<file path="src/rtl/updi_seq_pkg.sv">
// Shared types and helpers for the multi-target UPDI batch sequencer.
package updi_seq_pkg;

    typedef enum logic [2:0] {
        StIdle,
        StSelect,
        StSettle,
        StLaunch,
        StWaitBusy,
        StRun,
        StEval,
        StDone
    } seq_state_e;

    localparam int unsigned MaxTargets = 256;
    localparam int unsigned LsbIdxW    = 8;

    typedef struct packed {
        logic               found;
        logic [LsbIdxW-1:0] idx;
    } lsb_t;

    // Priority search from the top so the last write wins with the lowest index.
    function automatic lsb_t lowest_set_index(input logic [MaxTargets-1:0] mask);
        lsb_t r;
        r.found = 1'b0;
        r.idx   = '0;
        for (int i = MaxTargets - 1; i >= 0; i--) begin
            if (mask[i]) begin
                r.found = 1'b1;
                r.idx   = LsbIdxW'(i);
            end
        end
        return r;
    endfunction

endpackage

</file>
<file path="src/rtl/updi_watchdog.sv">
// Load/enable saturating cycle counter; hit_o flags the cycle in which the
// enabled count reaches Limit (the current cycle included).
module updi_watchdog #(
    parameter int unsigned Limit = 1,
    localparam int unsigned Width = $clog2(Limit + 1)
) (
    input  logic clk_i,
    input  logic rst_i,
    input  logic load_i,
    input  logic en_i,
    output logic hit_o
);

    logic [Width-1:0] cnt_q, cnt_d;

    always_comb begin
        cnt_d = cnt_q;
        if (load_i) begin
            cnt_d = '0;
        end else if (en_i && (cnt_q != Width'(Limit))) begin
            cnt_d = cnt_q + Width'(1);
        end
    end

    always_ff @(posedge clk_i) begin
        if (rst_i) begin
            cnt_q <= '0;
        end else begin
            cnt_q <= cnt_d;
        end
    end

    assign hit_o = en_i && (cnt_q >= Width'(Limit - 1));

endmodule

</file>
<file path="src/rtl/updi_multi_target_seq.sv">
// Batch sequencer: walks the requested targets lowest-first, launching the
// shared programmer core per target with guard time, watchdog and retries.
module updi_multi_target_seq
    import updi_seq_pkg::*;
#(
    parameter int unsigned NUM_TARGETS    = 4,
    parameter int unsigned MAX_RETRIES    = 2,
    parameter int unsigned SETTLE_CYCLES  = 100,
    parameter int unsigned TIMEOUT_CYCLES = 16000000,
    localparam int unsigned CH_BITS = (NUM_TARGETS > 1) ? $clog2(NUM_TARGETS) : 1
) (
    input  logic                   clk,
    input  logic                   rst,
    input  logic                   start,
    input  logic [NUM_TARGETS-1:0] channel_mask,
    output logic                   busy,
    output logic                   done,
    output logic [NUM_TARGETS-1:0] pass_mask,
    output logic [NUM_TARGETS-1:0] fail_mask,
    output logic [NUM_TARGETS-1:0] chan_sel,
    output logic [CH_BITS-1:0]     current_channel,
    output logic                   prog_start,
    output logic                   prog_abort,
    input  logic                   prog_busy,
    input  logic                   prog_error
);

    localparam int unsigned AttW = (MAX_RETRIES > 0) ? $clog2(MAX_RETRIES + 1) : 1;

    seq_state_e             state_q, state_d;
    logic [NUM_TARGETS-1:0] pend_q, pend_d;
    logic [NUM_TARGETS-1:0] pass_q, pass_d;
    logic [NUM_TARGETS-1:0] fail_q, fail_d;
    logic [CH_BITS-1:0]     cur_q, cur_d;
    logic [AttW-1:0]        att_q, att_d;
    logic                   err_q, err_d;
    logic                   settle_hit, wd_hit;
    lsb_t                   lsb;

    updi_watchdog #(
        .Limit (SETTLE_CYCLES)
    ) u_settle (
        .clk_i  (clk),
        .rst_i  (rst),
        .load_i (state_q != StSettle),
        .en_i   (state_q == StSettle),
        .hit_o  (settle_hit)
    );

    updi_watchdog #(
        .Limit (TIMEOUT_CYCLES)
    ) u_timeout (
        .clk_i  (clk),
        .rst_i  (rst),
        .load_i (state_q == StLaunch),
        .en_i   ((state_q == StWaitBusy) || (state_q == StRun)),
        .hit_o  (wd_hit)
    );

    always_comb begin
        state_d    = state_q;
        pend_d     = pend_q;
        pass_d     = pass_q;
        fail_d     = fail_q;
        cur_d      = cur_q;
        att_d      = att_q;
        err_d      = err_q;
        prog_abort = 1'b0;
        lsb        = lowest_set_index(MaxTargets'(pend_q));

        unique case (state_q)
            StIdle: begin
                if (start) begin
                    pend_d  = channel_mask;
                    pass_d  = '0;
                    fail_d  = '0;
                    state_d = StSelect;
                end
            end
            StSelect: begin
                if (lsb.found) begin
                    pend_d  = pend_q & ~(NUM_TARGETS'(1) << lsb.idx);
                    cur_d   = CH_BITS'(lsb.idx);
                    att_d   = '0;
                    state_d = StSettle;
                end else begin
                    state_d = StDone;
                end
            end
            StSettle: begin
                if (settle_hit) state_d = StLaunch;
            end
            StLaunch: state_d = StWaitBusy;
            StWaitBusy: begin
                if (wd_hit) begin
                    prog_abort = 1'b1;
                    err_d      = 1'b1;
                    state_d    = StEval;
                end else if (prog_busy) begin
                    state_d = StRun;
                end
            end
            StRun: begin
                // A completion landing on the limit cycle beats the watchdog.
                if (!prog_busy) begin
                    err_d   = prog_error;
                    state_d = StEval;
                end else if (wd_hit) begin
                    prog_abort = 1'b1;
                    err_d      = 1'b1;
                    state_d    = StEval;
                end
            end
            StEval: begin
                if (!err_q) begin
                    pass_d[cur_q] = 1'b1;
                    state_d       = StSelect;
                end else if (att_q < AttW'(MAX_RETRIES)) begin
                    att_d   = att_q + AttW'(1);
                    state_d = StSettle;
                end else begin
                    fail_d[cur_q] = 1'b1;
                    state_d       = StSelect;
                end
            end
            StDone:  state_d = StIdle;
            default: state_d = StIdle;
        endcase
    end

    always_ff @(posedge clk) begin
        if (rst) begin
            state_q <= StIdle;
            pend_q  <= '0;
            pass_q  <= '0;
            fail_q  <= '0;
            cur_q   <= '0;
            att_q   <= '0;
            err_q   <= 1'b0;
        end else begin
            state_q <= state_d;
            pend_q  <= pend_d;
            pass_q  <= pass_d;
            fail_q  <= fail_d;
            cur_q   <= cur_d;
            att_q   <= att_d;
            err_q   <= err_d;
        end
    end

    always_comb begin
        chan_sel = '0;
        if ((state_q == StSettle) || (state_q == StLaunch) || (state_q == StWaitBusy) ||
            (state_q == StRun) || (state_q == StEval)) begin
            chan_sel = NUM_TARGETS'(1) << cur_q;
        end
    end

    assign busy            = (state_q != StIdle);
    assign done            = (state_q == StDone);
    assign prog_start      = (state_q == StLaunch);
    assign pass_mask       = pass_q;
    assign fail_mask       = fail_q;
    assign current_channel = cur_q;

endmodule

</file>
<file path="config.mk">
export PLATFORM = ihp-sg13g2
export DESIGN_NAME = updi_multi_target_seq
export DESIGN_NICKNAME = d
export VERILOG_FILES = /design/src/rtl/updi_seq_pkg.sv /design/src/rtl/updi_watchdog.sv /design/src/rtl/updi_multi_target_seq.sv
export SDC_FILE = /design/constraint.sdc
export NUM_CORES = 1
export LEC_CHECK = 0
export ABC_AREA = 1
export BUFFER_PORTS_ARGS = -buffer_cell sg13g2_buf_4
export CORE_UTILIZATION = 30
export DETAILED_ROUTE_END_ITERATION = 12
export PLACE_DENSITY = 0.57
export RECOVER_POWER = 100
export SETUP_SLACK_MARGIN = 0.3
export SYNTH_ARGS = -nofsm -noshare
export SYNTH_HDL_FRONTEND = slang
export SYNTH_HIERARCHICAL = 1
export SYNTH_SLANG_ARGS = --single-unit
export TNS_END_PERCENT = 100
</file>
<file path="constraint.sdc">
create_clock -name clk -period 2.03 [get_ports clk]
set_clock_uncertainty 0.15 [all_clocks]
set_input_delay 0.1015 -clock clk [delete_from_list [all_inputs] [get_ports clk]]
set_output_delay 0.1015 -clock clk [all_outputs]
set_load 0.02 [all_outputs]
</file>
# [Yosys cells after proc, flatten, opt, wreduce, memory -nomap -nowiden]
# Index checks and enable logic that the tools add are counted.
[totals] reg_bits=51 inputBits=9 output_inout_bits=18 memories=0 mem_bits_ro=0 latchBits=0 elab_cells=102 mem_bits_rw=0
[op_classes] n_eq_ne=19 n_reduce_logical=24 n_div=0 muxes=36 shift=2 magnitude_cmp=5 bitwise=4 n_mul=0 add_sub_neg=3
[op_table] op="two-way mux 9 bit" n=4
[op_table] op="two-way mux 4 bit" n=7
[op_table] op="adder 24 x 1 -> 24 bit (second input constant)" n=1
[op_table] op=">= comparator 24 bit (second input constant)" n=1
[op_table] op="inequality test 24 bit (second input constant)" n=1
[op_table] op="one-hot mux 3 bit (8 select lines)" n=1
[op_table] op="one-hot mux 4 bit (2 select lines)" n=3
[op_table] op="two-way mux 3 bit" n=7
[op_table] op="inequality test 2 bit (second input constant)" n=7
[op_table] op="equality test 3 bit (second input constant)" n=4
[op_table] op="AND reduction 4 bit" n=3
[op_table] op="two-way mux 2 bit" n=5
[op_table] op="inequality test 3 x 2 -> 1 bit (second input constant)" n=3
[op_table] op="bitwise OR 4 bit" n=2
[op_table] op="nonzero test 2 bit" n=4
[op_table] op="<< shifter 1 x 8 -> 4 bit (first input constant)" n=1
[op_table] op="adder 7 x 1 -> 7 bit (second input constant)" n=1
[op_table] op=">= comparator 7 bit (second input constant)" n=1
[op_table] op="inequality test 7 bit (second input constant)" n=1
[op_table] op="equality test 3 x 2 -> 1 bit (second input constant)" n=2
[op_table] op="AND reduction 3 bit" n=2
[op_table] op="logical AND 1 bit" n=5
[op_table] op="logical OR 1 bit" n=5
[op_table] op="two-way mux 1 bit" n=5
[op_table] op="15 further kinds" n=17

# [Logic depth before layout (Yosys ltp)]
# Gate-level depths: netlist of run 1.
[logic_depth] depth_word=9 mapped_depth=16 depth_no_buf=16

# [Cells and area by module]
# Netlist of run 1, hierarchy kept.
[modules_own_cells] module="updi_watchdog (u_timeout)" area_per_inst_um2=2376.9 seq_area_each_um2=1175.7 cells_each=173 instances=1
[modules_own_cells] module="updi_multi_target_seq" area_per_inst_um2=2213.5 seq_area_each_um2=979.8 cells_each=167 instances=1
[modules_own_cells] module="updi_watchdog (u_settle)" area_per_inst_um2=689.5 seq_area_each_um2=342.9 cells_each=48 instances=1

# [Worst setup path before layout of run 1]
# Ideal clock, no wire load.
[synth_path] path_kind="register -> register" startpoint="register state_q[2]" endpoint="register u_timeout.cnt_q[21]" setup_time_ns=0.120 period_less_slack_ns=1.602 t_required_ns=1.760 setup_slack_ns=0.428 n_path_buf=0 path_stages_with_launch=11 arrival_time_ns=1.333 cell_sequence="dfrbpq_1 -> inv_1 -> nor2_2 -> nor2b_2 -> nand4_1 -> nor3_2 -> nand3_1 -> nor3_2 -> nand2_1 -> nand2b_1 -> nor2b_2"
[synth_between] elab_chain_len=3 elab_cells_between_ends=6 cone_classes="3 x eq/ne; 3 x reduce/logical"
[synth_lines] element="start, declared" line="updi_multi_target_seq.sv:30" rtl="seq_state_e state_q, state_d;"
[synth_lines] element="start signal, assigned" line="updi_multi_target_seq.sv:133" rtl="state_q <= StIdle;"
[synth_lines] element="start signal, assigned" line="updi_multi_target_seq.sv:141" rtl="state_q <= state_d;"
[synth_lines] element="equality test 3 bit" line="updi_multi_target_seq.sv:56" rtl=".en_i ((state_q == StWaitBusy) || (state_q == StRun)),"
[synth_lines] element="logical OR 1 bit" line="updi_multi_target_seq.sv:56"
[synth_lines] element="logical AND 1 bit" line="updi_watchdog.sv:20" rtl="end else if (en_i && (cnt_q != Width'(Limit))) begin"
[synth_lines] element="end signal, assigned" line="updi_watchdog.sv:29" rtl="cnt_q <= cnt_d;"
[synth_lines] element="end, declared" line="updi_watchdog.sv:14" rtl="logic [Width-1:0] cnt_q, cnt_d;"
# Parallel ways exist; a longest one is shown, timed or not.
# A chain may end at the register's enable or synchronous reset.

# [Final worst setup path of run 1]
[layout_path] startpoint="register u_timeout.cnt_q[6]" endpoint="register u_timeout.cnt_q[9]"
[layout_between] elab_chain_len=2 elab_cells_between_ends=3 cone_classes="1 x add/sub; 1 x eq/ne; 1 x reduce/logical"
[layout_lines] element="branches (longest 2 deep; another with adder 24 x 1 -> 24 bit)"
# Parallel ways; which one is timed is not known.

==> results of run 1 <==
-- state kept, by name, summed over array words and instances (netlist names) --
name             cells
att_q                2
current_channel      2
err_q                1
fail_mask            4
pass_mask            4
pend_q               4
state_q              3
u_settle/cnt_q       7
u_timeout/cnt_q     24
-- layout by cell type (no fill, tap or decap) --
cell,Yosys,layout
inv_1,53,58
tiehi,3,51
nor2_1,63,63
a21o_1,1,1
nand2b_2,1,1
dlygate4sd3_1,0,6
o21ai_1,18,18
dfrbpq_1,51,44
a21oi_2,2,1
inv_4,0,1
xnor2_1,1,1
or2_1,1,1
nor2b_1,14,15
nand2_1,63,64
nor3_1,29,28
a22oi_1,1,1
buf_2,2,1
buf_4,0,17
nand4_1,10,10
dfrbpq_2,0,7
nand3b_1,1,1
and2_1,1,1
buf_1,1,57
nand3_1,14,14
a21oi_1,24,25
and3_1,1,1
buf_8,0,2
nor2b_2,5,4
inv_2,7,6
nor3_2,5,6
nand2b_1,3,3
nand2_2,7,6
nor2_2,5,5
-- final cells by class --
class / count / area, sq um
inverters: 60 / 343
tie cells: 51 / 370
multi-input cells: 270 / 2340
clock inverters: 5 / 27.2
fillers: 1154 / 10600
repair buffers: 74 / 684
flip-flops and latches: 51 / 2510
clock buffers: 9 / 131
-- worst register-to-register path: cells and delay by family (launching register included) --
family,cells,stage delay [ns]
AOI/OAI and AO/OA,1,0.08
buffers and inverters,16,1.03
and+or+nand+nor,2,0.23
DFF,1,0.22
-- metal layers --
metal	GRT usage, %	vias to the layer above	part of all wire (%)
Metal5	0	-	0.23
Metal3	7.35	36	44
Metal2	11.3	1137	53
Metal4	0	3	2.6
Metal1	-	1486	-
-- power by group through the flow --
stage	Clock [mW]	Combinational, mW	Sequential (mW)
after global placement	0	0.598	1.54
after CTS	0.420	0.614	1.52
after floorplan	0	0.442	1.54
after detailed placement	0	0.597	1.54
final	0.396	0.553	1.51
after global routing	0.450	0.633	1.52
-- metrics by stage --
step                hold WS (ns)  utilization [%]  cells
floorplan                0.00422                -    436
global placement           0.136             35.3    466
detailed placement         0.140             35.3    466
CTS                       0.0534             37.8    505
global route              0.0554             37.8    520
finish                    0.0638             37.8    520
-- cell families after synthesis --
group / Yosys count
simple gates: 223
buf+inv: 64
flops: 51
compound gates: 46
other cells: 3
xor+xnor: 1
-- timing repair --
action	CTS	global route
endpoints found under the hold margin	5	0
setup buffers	19	15
pin swaps	6	12
endpoints found under the setup margin	6	13
hold buffers	6	0
gates resized for setup	8	19
-- path summary, 6_finish.rpt --
kind / cells after the start / to
min: 3 / pend_q[2]
max: 19 / u_timeout/cnt_q[9]
min reg2reg: 2 / fail_mask[0]
max reg2reg: 19 / u_timeout/cnt_q[9]
==> run metrics, run 1 <==
run status finished clean; WL Metal3 4000 um; Sw Pwr between 0.6 and 0.7 mW; worst reg2reg startpoint u_timeout/cnt_q[6]; Nets between 500 and 600; die area 0.0281 sq mm; CP required approximately 2 ns; Post-Route WL between 9000 and 10000 um; Peak VDD IR just over 8 mV; Seq cells post-synth between 50 and 60; largest net degree at the start of global routing 9; CTS tree done; Netlist Area Pre-Place ~0.0053 sq mm; vias per cell roughly 5.1; vias in the first global route between 2000 and 3000; core area approximately 0.017 sq mm; P&R area growth vs syn 21.4%; placed cell areas around 0.006 sq mm; RSZ-0062 raised after global routing yes; initial antenna violation count 0; sequential share of the synthesized area between 40% and 50%; clock power share approximately 16%; row cnt 34; Detail Route Metal4 WL about 230 um; drt initial violations between 90 and 100; final setup TNS 0 ns; clock buffer depth 2; clock sink count 51; Critical Path AT 1.79 ns; Root Buffer Master buf_4; Worst setup SP type flip-flop; Worst setup startpoint u_timeout/cnt_q[6]; pwr dens between 300 and 400 mW/mm^2; Port Buffers 26; post-route ant nets 0; share of the synthesized area in the top cell type a little under half; reg-to-reg setup timing slack between 0.2 and 0.25 ns; Slowest Stage Delay on Critical Path approximately 0.22 ns; total number of H-tree levels 3; CTS clock-pin slew for the worst setup and hold paths about 0.050 ns; Die X about 170 um; critical path's top delay family buffers and inverters; CP Capture Type flip-flop; mux contribution to synthesized area 0%; Vias approximately 2700; LEAKAGE about 670 nW; P_int 1.83 mW; layout cell share with drive strength beyond 1 between 10% and 20%; fin crit period ~1.8 ns; setup ws final between 0.2 and 0.25 ns; worst-margin pin slew 0.297 ns; IO Count 27; syn_area_per_cell approximately 14 sq um; Tot Pwr between 2 and 2.5 mW; Post-synth top cells nand2_1 (63), nor2_1 (63), inv_1 (53); Setup CP Type reg2reg; first-pass GRT wire length between 15000 and 20000 um; Antenna diodes 0; predominant post-synthesis flop cell dfrbpq_1; Worst Path Buf+Inv 16; Final Hold Fails 0; Net Sw Frac between 20% and 30%; Compound-Gate Fraction of Synth Area under 10%; Num CTS Buffers 9; final count of pins violating max slew 0; Syn. warnings 5; largest family of logic cells by synthesized area simple AND/OR/NAND/NOR gates; crit-path most repeated cell buf_1; pre-CTS WS ~0.2 ns; Total Routing Usage GR 4.55%; Design Area, Final ~0.0064 sq mm; DRC 0; DR pass1 iterations 4; period utilization approximately nine tenths; WL Metal2 4780 um; critical path's slowest cell dfrbpq_1; latest clock arrival within the worst-skew pair approximately 0.23 ns; Fmax between 500 and 600 MHz; n_taps 0; synth top area cells dfrbpq_1 (47%), nand2_1 (8.7%), nor2_1 (8.7%); Yosys cell types 29; post-synthesis cell count 388; Die Y 168 um; Critical Path Fanout Max 4; Final GP Congestion 0.474; number of setup violations in the final report 0; combinational power share 22.5%; crit-path cells nand4_1 -> buf_1 -> buf_1 -> buf_1 -> buf_1 -> buf_1 -> buf_1 -> buf_1 -> buf_1 -> buf_1 -> buf_1 -> buf_1 -> buf_1 -> buf_1 -> buf_1 -> buf_1 -> buf_1 -> o21ai_1 -> nor2_1; Max Cap Viol 0; post-DP HPWL roughly 6900 um; Worst slew margin around 88%; Initial Utilization a little under a third; Avg WL per Cell between 15 and 20 um; XOR/XNOR share of the synthesized area 0.275%; Tightest Hold Check Type in2reg; cell taking the most area after synthesis dfrbpq_1; Hold Crit Start rst; pins over their fanout limit 0; GRT overflow 0; Seq pwr share 61.5%; simple logic cell fraction of the synthesized area between 30% and 40%
Power figures use the tool's default switching activity.
==> run 2, diff against run 1 <==
==> constraint.sdc (replaced) <==
create_clock -name clk -period 2.3 [get_ports clk]
set_clock_uncertainty 0.15 [all_clocks]
set_input_delay 0.115 -clock clk [delete_from_list [all_inputs] [get_ports clk]]
set_output_delay 0.115 -clock clk [all_outputs]
set_load 0.02 [all_outputs]
==> run 2 against run 1 <==
Compared with the run above:
- sequential power down 11%
- sequential cell count unchanged
- final cell count down 6.3%
- global-route usage about the same
- power down 11%
- core utilization down 1.9 points
- critical path depth down 9
- largest power group unchanged
==> run metrics, run 2 (synthesis results as in run 1) <==
Root Buffer Master buf_4 (unchanged); DRC 0 (unchanged); largest net degree at the start of global routing 9 (unchanged); post-layout util 35.8% (was 37.8%); CTS tree done (unchanged); Worst slew margin 86.7% (was 88.2%); final setup TNS 0 ns (unchanged); initial antenna violation count 0 (unchanged); Die X 168 um (unchanged); clock sink count 51 (unchanged); Worst Reg-to-Reg Cells 10 (was 19); reg-to-reg setup timing slack 0.34 ns (was 0.20 ns); Setup CP Type reg2reg (unchanged); biggest regs u_timeout/cnt_q (24), u_settle/cnt_q (7) (unchanged); Antenna diodes 0 (unchanged); Critical Path Fanout Max 6 (was 4); row cnt 34 (unchanged); drt initial violations 86 (was 92); run status finished clean (unchanged); worst-margin pin slew 0.333 ns (was 0.297 ns); GRT overflow 0 (unchanged); DR pass1 iterations 4 (unchanged); post-DP HPWL 7040 um (was 6910 um); CP endpoint u_timeout/cnt_q[23] (was u_timeout/cnt_q[9]); CP required 2.27 ns (was 2.00 ns); Largest register FFs 24 (unchanged); Die Y 168 um (unchanged); vias per cell 5.18 (was 5.12); Fmax 509 MHz (was 547 MHz); Nets 493 (was 526); hold slack 0.0272 ns (was 0.0638 ns); non-filler cells, final 487 (was 520); placed cell areas 0.00599 sq mm (unchanged); worst reg2reg startpoint state_q[2] (was u_timeout/cnt_q[6]); fin crit period 1.96 ns (was 1.83 ns); leading cell types in the layout, fill and taps excluded nand2_1 (66), nor2_1 (66), inv_1 (59) (was nand2_1 (64), nor2_1 (63), inv_1 (58)); IO Count 27 (unchanged); pins over their fanout limit 0 (unchanged); die area 0.0281 sq mm (unchanged); total number of H-tree levels 3 (unchanged); FF-to-FF End u_timeout/cnt_q[23] (was u_timeout/cnt_q[9]); RSZ-0062 raised after global routing no (was yes); layout cell share with drive strength beyond 1 8.01% (was 11.0%); WL Metal2 4710 um (was 4780 um); number of setup violations in the final report 0 (unchanged); Post-Route WL 8860 um (was 9030 um); LEAKAGE 689 nW (was 668 nW); n_taps 0 (unchanged); Worst setup startpoint state_q[2] (was u_timeout/cnt_q[6]); vias in the first global route 2628 (was 2665); clock buffer depth 2 (unchanged); Avg WL per Cell 18.2 um (was 17.4 um); Final GP Congestion 0.474 (about the same); Final Hold Fails 0 (unchanged); setup ws final 0.337 ns (was 0.202 ns); Peak VDD IR 7.30 mV (was 8.13 mV); Worst setup SP type flip-flop (unchanged); CP Capture Type flip-flop (unchanged); WL Metal3 4020 um (was 4000 um); Vias 2521 (was 2662); final count of pins violating max slew 0 (unchanged); core area 0.0170 sq mm (unchanged); Initial Utilization 31.1% (unchanged); Design Area, Final 0.00608 sq mm (was 0.00641 sq mm); Port Buffers 26 (unchanged); Tightest Hold Check Type in2reg (unchanged); Total Routing Usage GR 4.50% (was 4.55%); Critical Path AT 1.93 ns (was 1.79 ns); Max Cap Viol 0 (unchanged); largest register by flop count u_timeout/cnt_q (unchanged); Placed Cells 466 (unchanged); pwr dens 360 mW/mm^2 (was 384 mW/mm^2); Tot Pwr 2.19 mW (was 2.46 mW); post-route ant nets 0 (unchanged); pre-CTS WS 0.471 ns (was 0.201 ns); CTS clock-pin slew for the worst setup and hold paths 0.05 ns (about the same); latest clock arrival within the worst-skew pair 0.24 ns (was 0.23 ns); P&R area growth vs syn 15.2% (was 21.4%); Detail Route Metal4 WL 112 um (was 232 um); period utilization 85.3% (was 90.0%); Num CTS Buffers 9 (unchanged); first-pass GRT wire length 14900 um (was 15100 um)
-- run 2: layout make-up --
cell class | count | area [sq um]
inverter | 60 | 337
sequential | 51 | 2500
clock inverter | 5 | 27.2
fill | 1146 | 10900
timing repair buffer | 41 | 408
clock buffer | 9 | 131
tie | 51 | 370
multi-input combinational | 270 | 2310
-- run 2: what timing repair did --
item	4_1_cts	5_1_grt
setup endpoints to repair	0	5
endpoints found under the hold margin	5	0
resized for setup	0	1
hold buffers	5	0
setup buffers	0	2
-- run 2: worst min-delay path by stage --
stage / from / end / slack [ns] / cells past startpoint
floorplan: rst / pend_q[1] / 0.02 / 1
global placement: u_settle/cnt_q[4] / u_settle/cnt_q[4] / 0.14 / 2
detailed placement: fail_mask[0] / fail_mask[0] / 0.14 / 2
CTS: prog_busy / err_q / 0.02 / 4
global route: prog_busy / err_q / 0.03 / 4
finish: prog_busy / err_q / 0.03 / 4
-- run 2: power by group --
| part | switching [mW] | internal, mW | total (mW) |
|---|---|---|---|
| combinational | 0.321 | 0.170 | 0.491 |
| sequential | 0.0420 | 1.29 | 1.34 |
| clock | 0.210 | 0.151 | 0.361 |
| total | 0.572 | 1.61 | 2.19 |
-- run 2: metal layers --
| layer | vias to the layer above | GRT usage [%] | share of wire [%] |
|---|---|---|---|
| Metal4 | 3 | 0 | 1.3 |
| Metal1 | 1418 | - | - |
| Metal3 | 20 | 7.33 | 45 |
| Metal5 | - | 0 | 0.17 |
| Metal2 | 1080 | 11.1 | 53 |
-- run 2: critical path, stage by stage (launching register included) --
cell,delay [ns]
dfrbpq_1,0.24
inv_1,0.10
nor2_2,0.13
nor2b_1,0.28
nand4_1,0.20
nor3_2,0.14
nand3_1,0.15
nor3_2,0.22
nand2_1,0.09
nand2_1,0.04
nor2b_1,0.09
==> run 3, diff against run 2 <==
--- a/config.mk
+++ b/config.mk
@@ -7,6 +7,7 @@
 export LEC_CHECK = 0
 export ABC_AREA = 1
 export BUFFER_PORTS_ARGS = -buffer_cell sg13g2_buf_4
+export CORE_ASPECT_RATIO = 0.7
 export CORE_UTILIZATION = 30
 export DETAILED_ROUTE_END_ITERATION = 12
 export PLACE_DENSITY = 0.57
==> constraint.sdc (replaced) <==
create_clock -name clk -period 1.95 [get_ports clk]
set_clock_uncertainty 0.15 [all_clocks]
set_input_delay 0.0975 -clock clk [delete_from_list [all_inputs] [get_ports clk]]
set_output_delay 0.0975 -clock clk [all_outputs]
set_load 0.02 [all_outputs]
==> run 3 against run 2 <==
Compared with the run above:
- maximum frequency is 2.0% higher
- design area is 12% higher
- core utilization is 4.9 points higher
- critical path type unchanged
- largest power group unchanged
- highest routed layer is now Metal4
==> run metrics, run 3 (synthesis results as in run 1) <==
run status finished clean (unchanged); row cnt 28 (was 34); final count of pins violating max slew 0 (unchanged); largest net degree at the start of global routing 9 (unchanged); Initial Utilization 31.6% (was 31.1%); RSZ-0062 raised after global routing yes (was no); LEAKAGE 636 nW (was 689 nW); Worst slew margin 85.1% (was 86.7%); Setup CP Type reg2reg (unchanged); IO Count 27 (unchanged); Post-Route WL 10400 um (was 8860 um); CP Capture Type flip-flop (unchanged); placed cell areas 0.00600 sq mm (was 0.00599 sq mm); Fmax 520 MHz (was 509 MHz); core area 0.0167 sq mm (was 0.0170 sq mm); drt initial violations 102 (was 86); Avg WL per Cell 18.9 um (was 18.2 um); Slowest Stage Delay on Critical Path 0.20 ns (was 0.28 ns); Die Y 146 um (was 168 um); Root Buffer Master buf_8 (was buf_4); Net Sw Frac 25.7% (was 26.2%); fillers 1103 (was 1146); Num CTS Buffers 9 (unchanged); area of the multi-input gates 0.00242 sq mm (was 0.00231 sq mm); Port Buffers 26 (unchanged); post-route ant nets 0 (unchanged); Final Hold Fails 0 (unchanged); Final GP Congestion 0.457 (was 0.474); post-DP HPWL 7140 um (was 7040 um); Seq pwr share 56.1% (was 61.0%); GRT overflow 0 (unchanged); CP required 1.86 ns (was 2.27 ns); DR pass1 iterations 4 (unchanged); Worst setup SP type flip-flop (unchanged); fin crit period 1.92 ns (was 1.96 ns); CTS clock-pin slew for the worst setup and hold paths 0.03 ns (was 0.05 ns); Peak VDD IR 8.26 mV (was 7.30 mV); P&R area growth vs syn 28.9% (was 15.2%); die area 0.0283 sq mm (was 0.0281 sq mm); clock power share 22.0% (was 16.5%); Reg area 0.00252 sq mm (was 0.00250 sq mm); Total Routing Usage GR 5.01% (was 4.50%); Antenna diodes 0 (unchanged); setup ws final 0.0251 ns (was 0.337 ns); Sw Pwr 0.727 mW (was 0.572 mW); Vias 2858 (was 2521); pwr dens 416 mW/mm^2 (was 360 mW/mm^2); number of setup violations in the final report 0 (unchanged); Max Cap Viol 0 (unchanged); total number of H-tree levels 3 (unchanged); crit-path most repeated cell buf_1; DRC 0 (unchanged); CTS tree done (unchanged); Die X 194 um (was 168 um); Tightest Hold Check Type in2reg (unchanged); P_int 2.10 mW (was 1.61 mW); pre-CTS WS 0.181 ns (was 0.471 ns); combinational power share 21.9% (was 22.4%); most common cell after layout, fill and taps aside buf_1; Nets 556 (was 493); first-pass GRT wire length 16200 um (was 14900 um); initial antenna violation count 0 (unchanged); Placed Cells 467 (was 466); n_taps 0 (unchanged); Critical Path Fanout Max 3 (was 6); layout cell share with drive strength beyond 1 15.6% (was 8.01%); latest clock arrival within the worst-skew pair 0.18 ns (was 0.24 ns); crit-path cells buf_1 -> nand4_1 -> buf_1 -> buf_1 -> buf_1 -> buf_1 -> buf_1 -> buf_1 -> buf_1 -> buf_1 -> buf_1 -> buf_2 -> buf_1 -> buf_1 -> buf_1 -> buf_1 -> buf_2 -> o21ai_1 -> nor2_2 (was inv_1 -> nor2_2 -> nor2b_1 -> nand4_1 -> nor3_2 -> nand3_1 -> nor3_2 -> nand2_1 -> nand2_1 -> nor2b_1); vias per cell 5.20 (was 5.18); non-filler cells, final 550 (was 487); hold slack 0.0388 ns (was 0.0272 ns); largest register by flop count u_timeout/cnt_q (unchanged); leading cell types in the layout, fill and taps excluded buf_1 (84), nand2_1 (63), inv_1 (56) (was nand2_1 (66), nor2_1 (66), inv_1 (59)); post-layout util 40.7% (was 35.8%); Largest register FFs 24 (unchanged); Design Area, Final 0.00681 sq mm (was 0.00608 sq mm); period utilization 98.7% (was 85.3%); clock buffer depth 2 (unchanged); worst-margin pin slew 0.373 ns (was 0.333 ns); vias in the first global route 2830 (was 2628); Critical Path AT 1.84 ns (was 1.93 ns); biggest regs u_timeout/cnt_q (24), u_settle/cnt_q (7) (unchanged); pins over their fanout limit 0 (unchanged); critical path's slowest cell dfrbpq_2 (was nor2b_1); clock sink count 51 (unchanged)
run 3: cell count changes in the layout (fill, tap and decap cells not counted), sizes merged:
cell         change
buf             +64
dlygate4sd3      -1
run 3: what timing repair did:
| item | in CTS | in global routing |
|---|---|---|
| pin swaps | 11 | 24 |
| hold endpoints to repair | 4 | 0 |
| setup buffers | 52 | 13 |
| setup endpoints to repair | 8 | 21 |
| resized for setup | 13 | 38 |
| hold buffers | 4 | 0 |
run 3: power by group through the flow:
stage	registers, mW	logic [mW]	clock network [mW]
CTS	1.59	0.650	0.643
floorplan	1.60	0.461	0
finish	1.59	0.618	0.622
global route	1.60	0.708	0.690
global placement	1.60	0.627	0
detailed placement	1.60	0.633	0
run 3: metal layers:
layer   share of wire [%]  vias to the layer above  track usage, %  routed length [um]
Metal5                  0                        -               0                   0
Metal4                4.3                        0               0                 446
Metal3                 45                       71            8.47                4620
Metal2                 51                     1245            11.9                5310
Metal1                  -                     1542               -                   -
run 3: final timing paths:
path	slack [ns]	start	end	cells past startpoint
min	0.04	channel_mask[3]	pend_q[3]	5
max	0.03	u_timeout/cnt_q[7]	u_timeout/cnt_q[9]	19
max reg2reg	0.03	u_timeout/cnt_q[7]	u_timeout/cnt_q[9]	19
min reg2reg	0.14	fail_mask[0]	fail_mask[0]	2
run 3: stage by stage:
stage | TNS (ns) | power [mW]
2_1_floorplan | 0 | 2.06
3_3_place_gp | 0 | 2.23
3_5_place_dp | 0 | 2.23
4_1_cts | 0 | 2.88
5_1_grt | -0.221 | 2.99
6_report | 0 | 2.83
run 3: final cells by class:
type | count | area share [%]
timing repair buffer | 104 | 13.3
clock inverter | 5 | 0.400
clock buffer | 9 | 3.12
sequential | 51 | 37.0
multi-input combinational | 270 | 35.6
inverter | 60 | 5.14
tie | 51 | 5.44
run 3: worst max-delay path: cells and delay by family (launching register included):
kind | cells | cell delay (ns)
flops | 1 | 0.20
simple gates | 2 | 0.21
compound gates | 1 | 0.14
buf+inv | 16 | 1.11
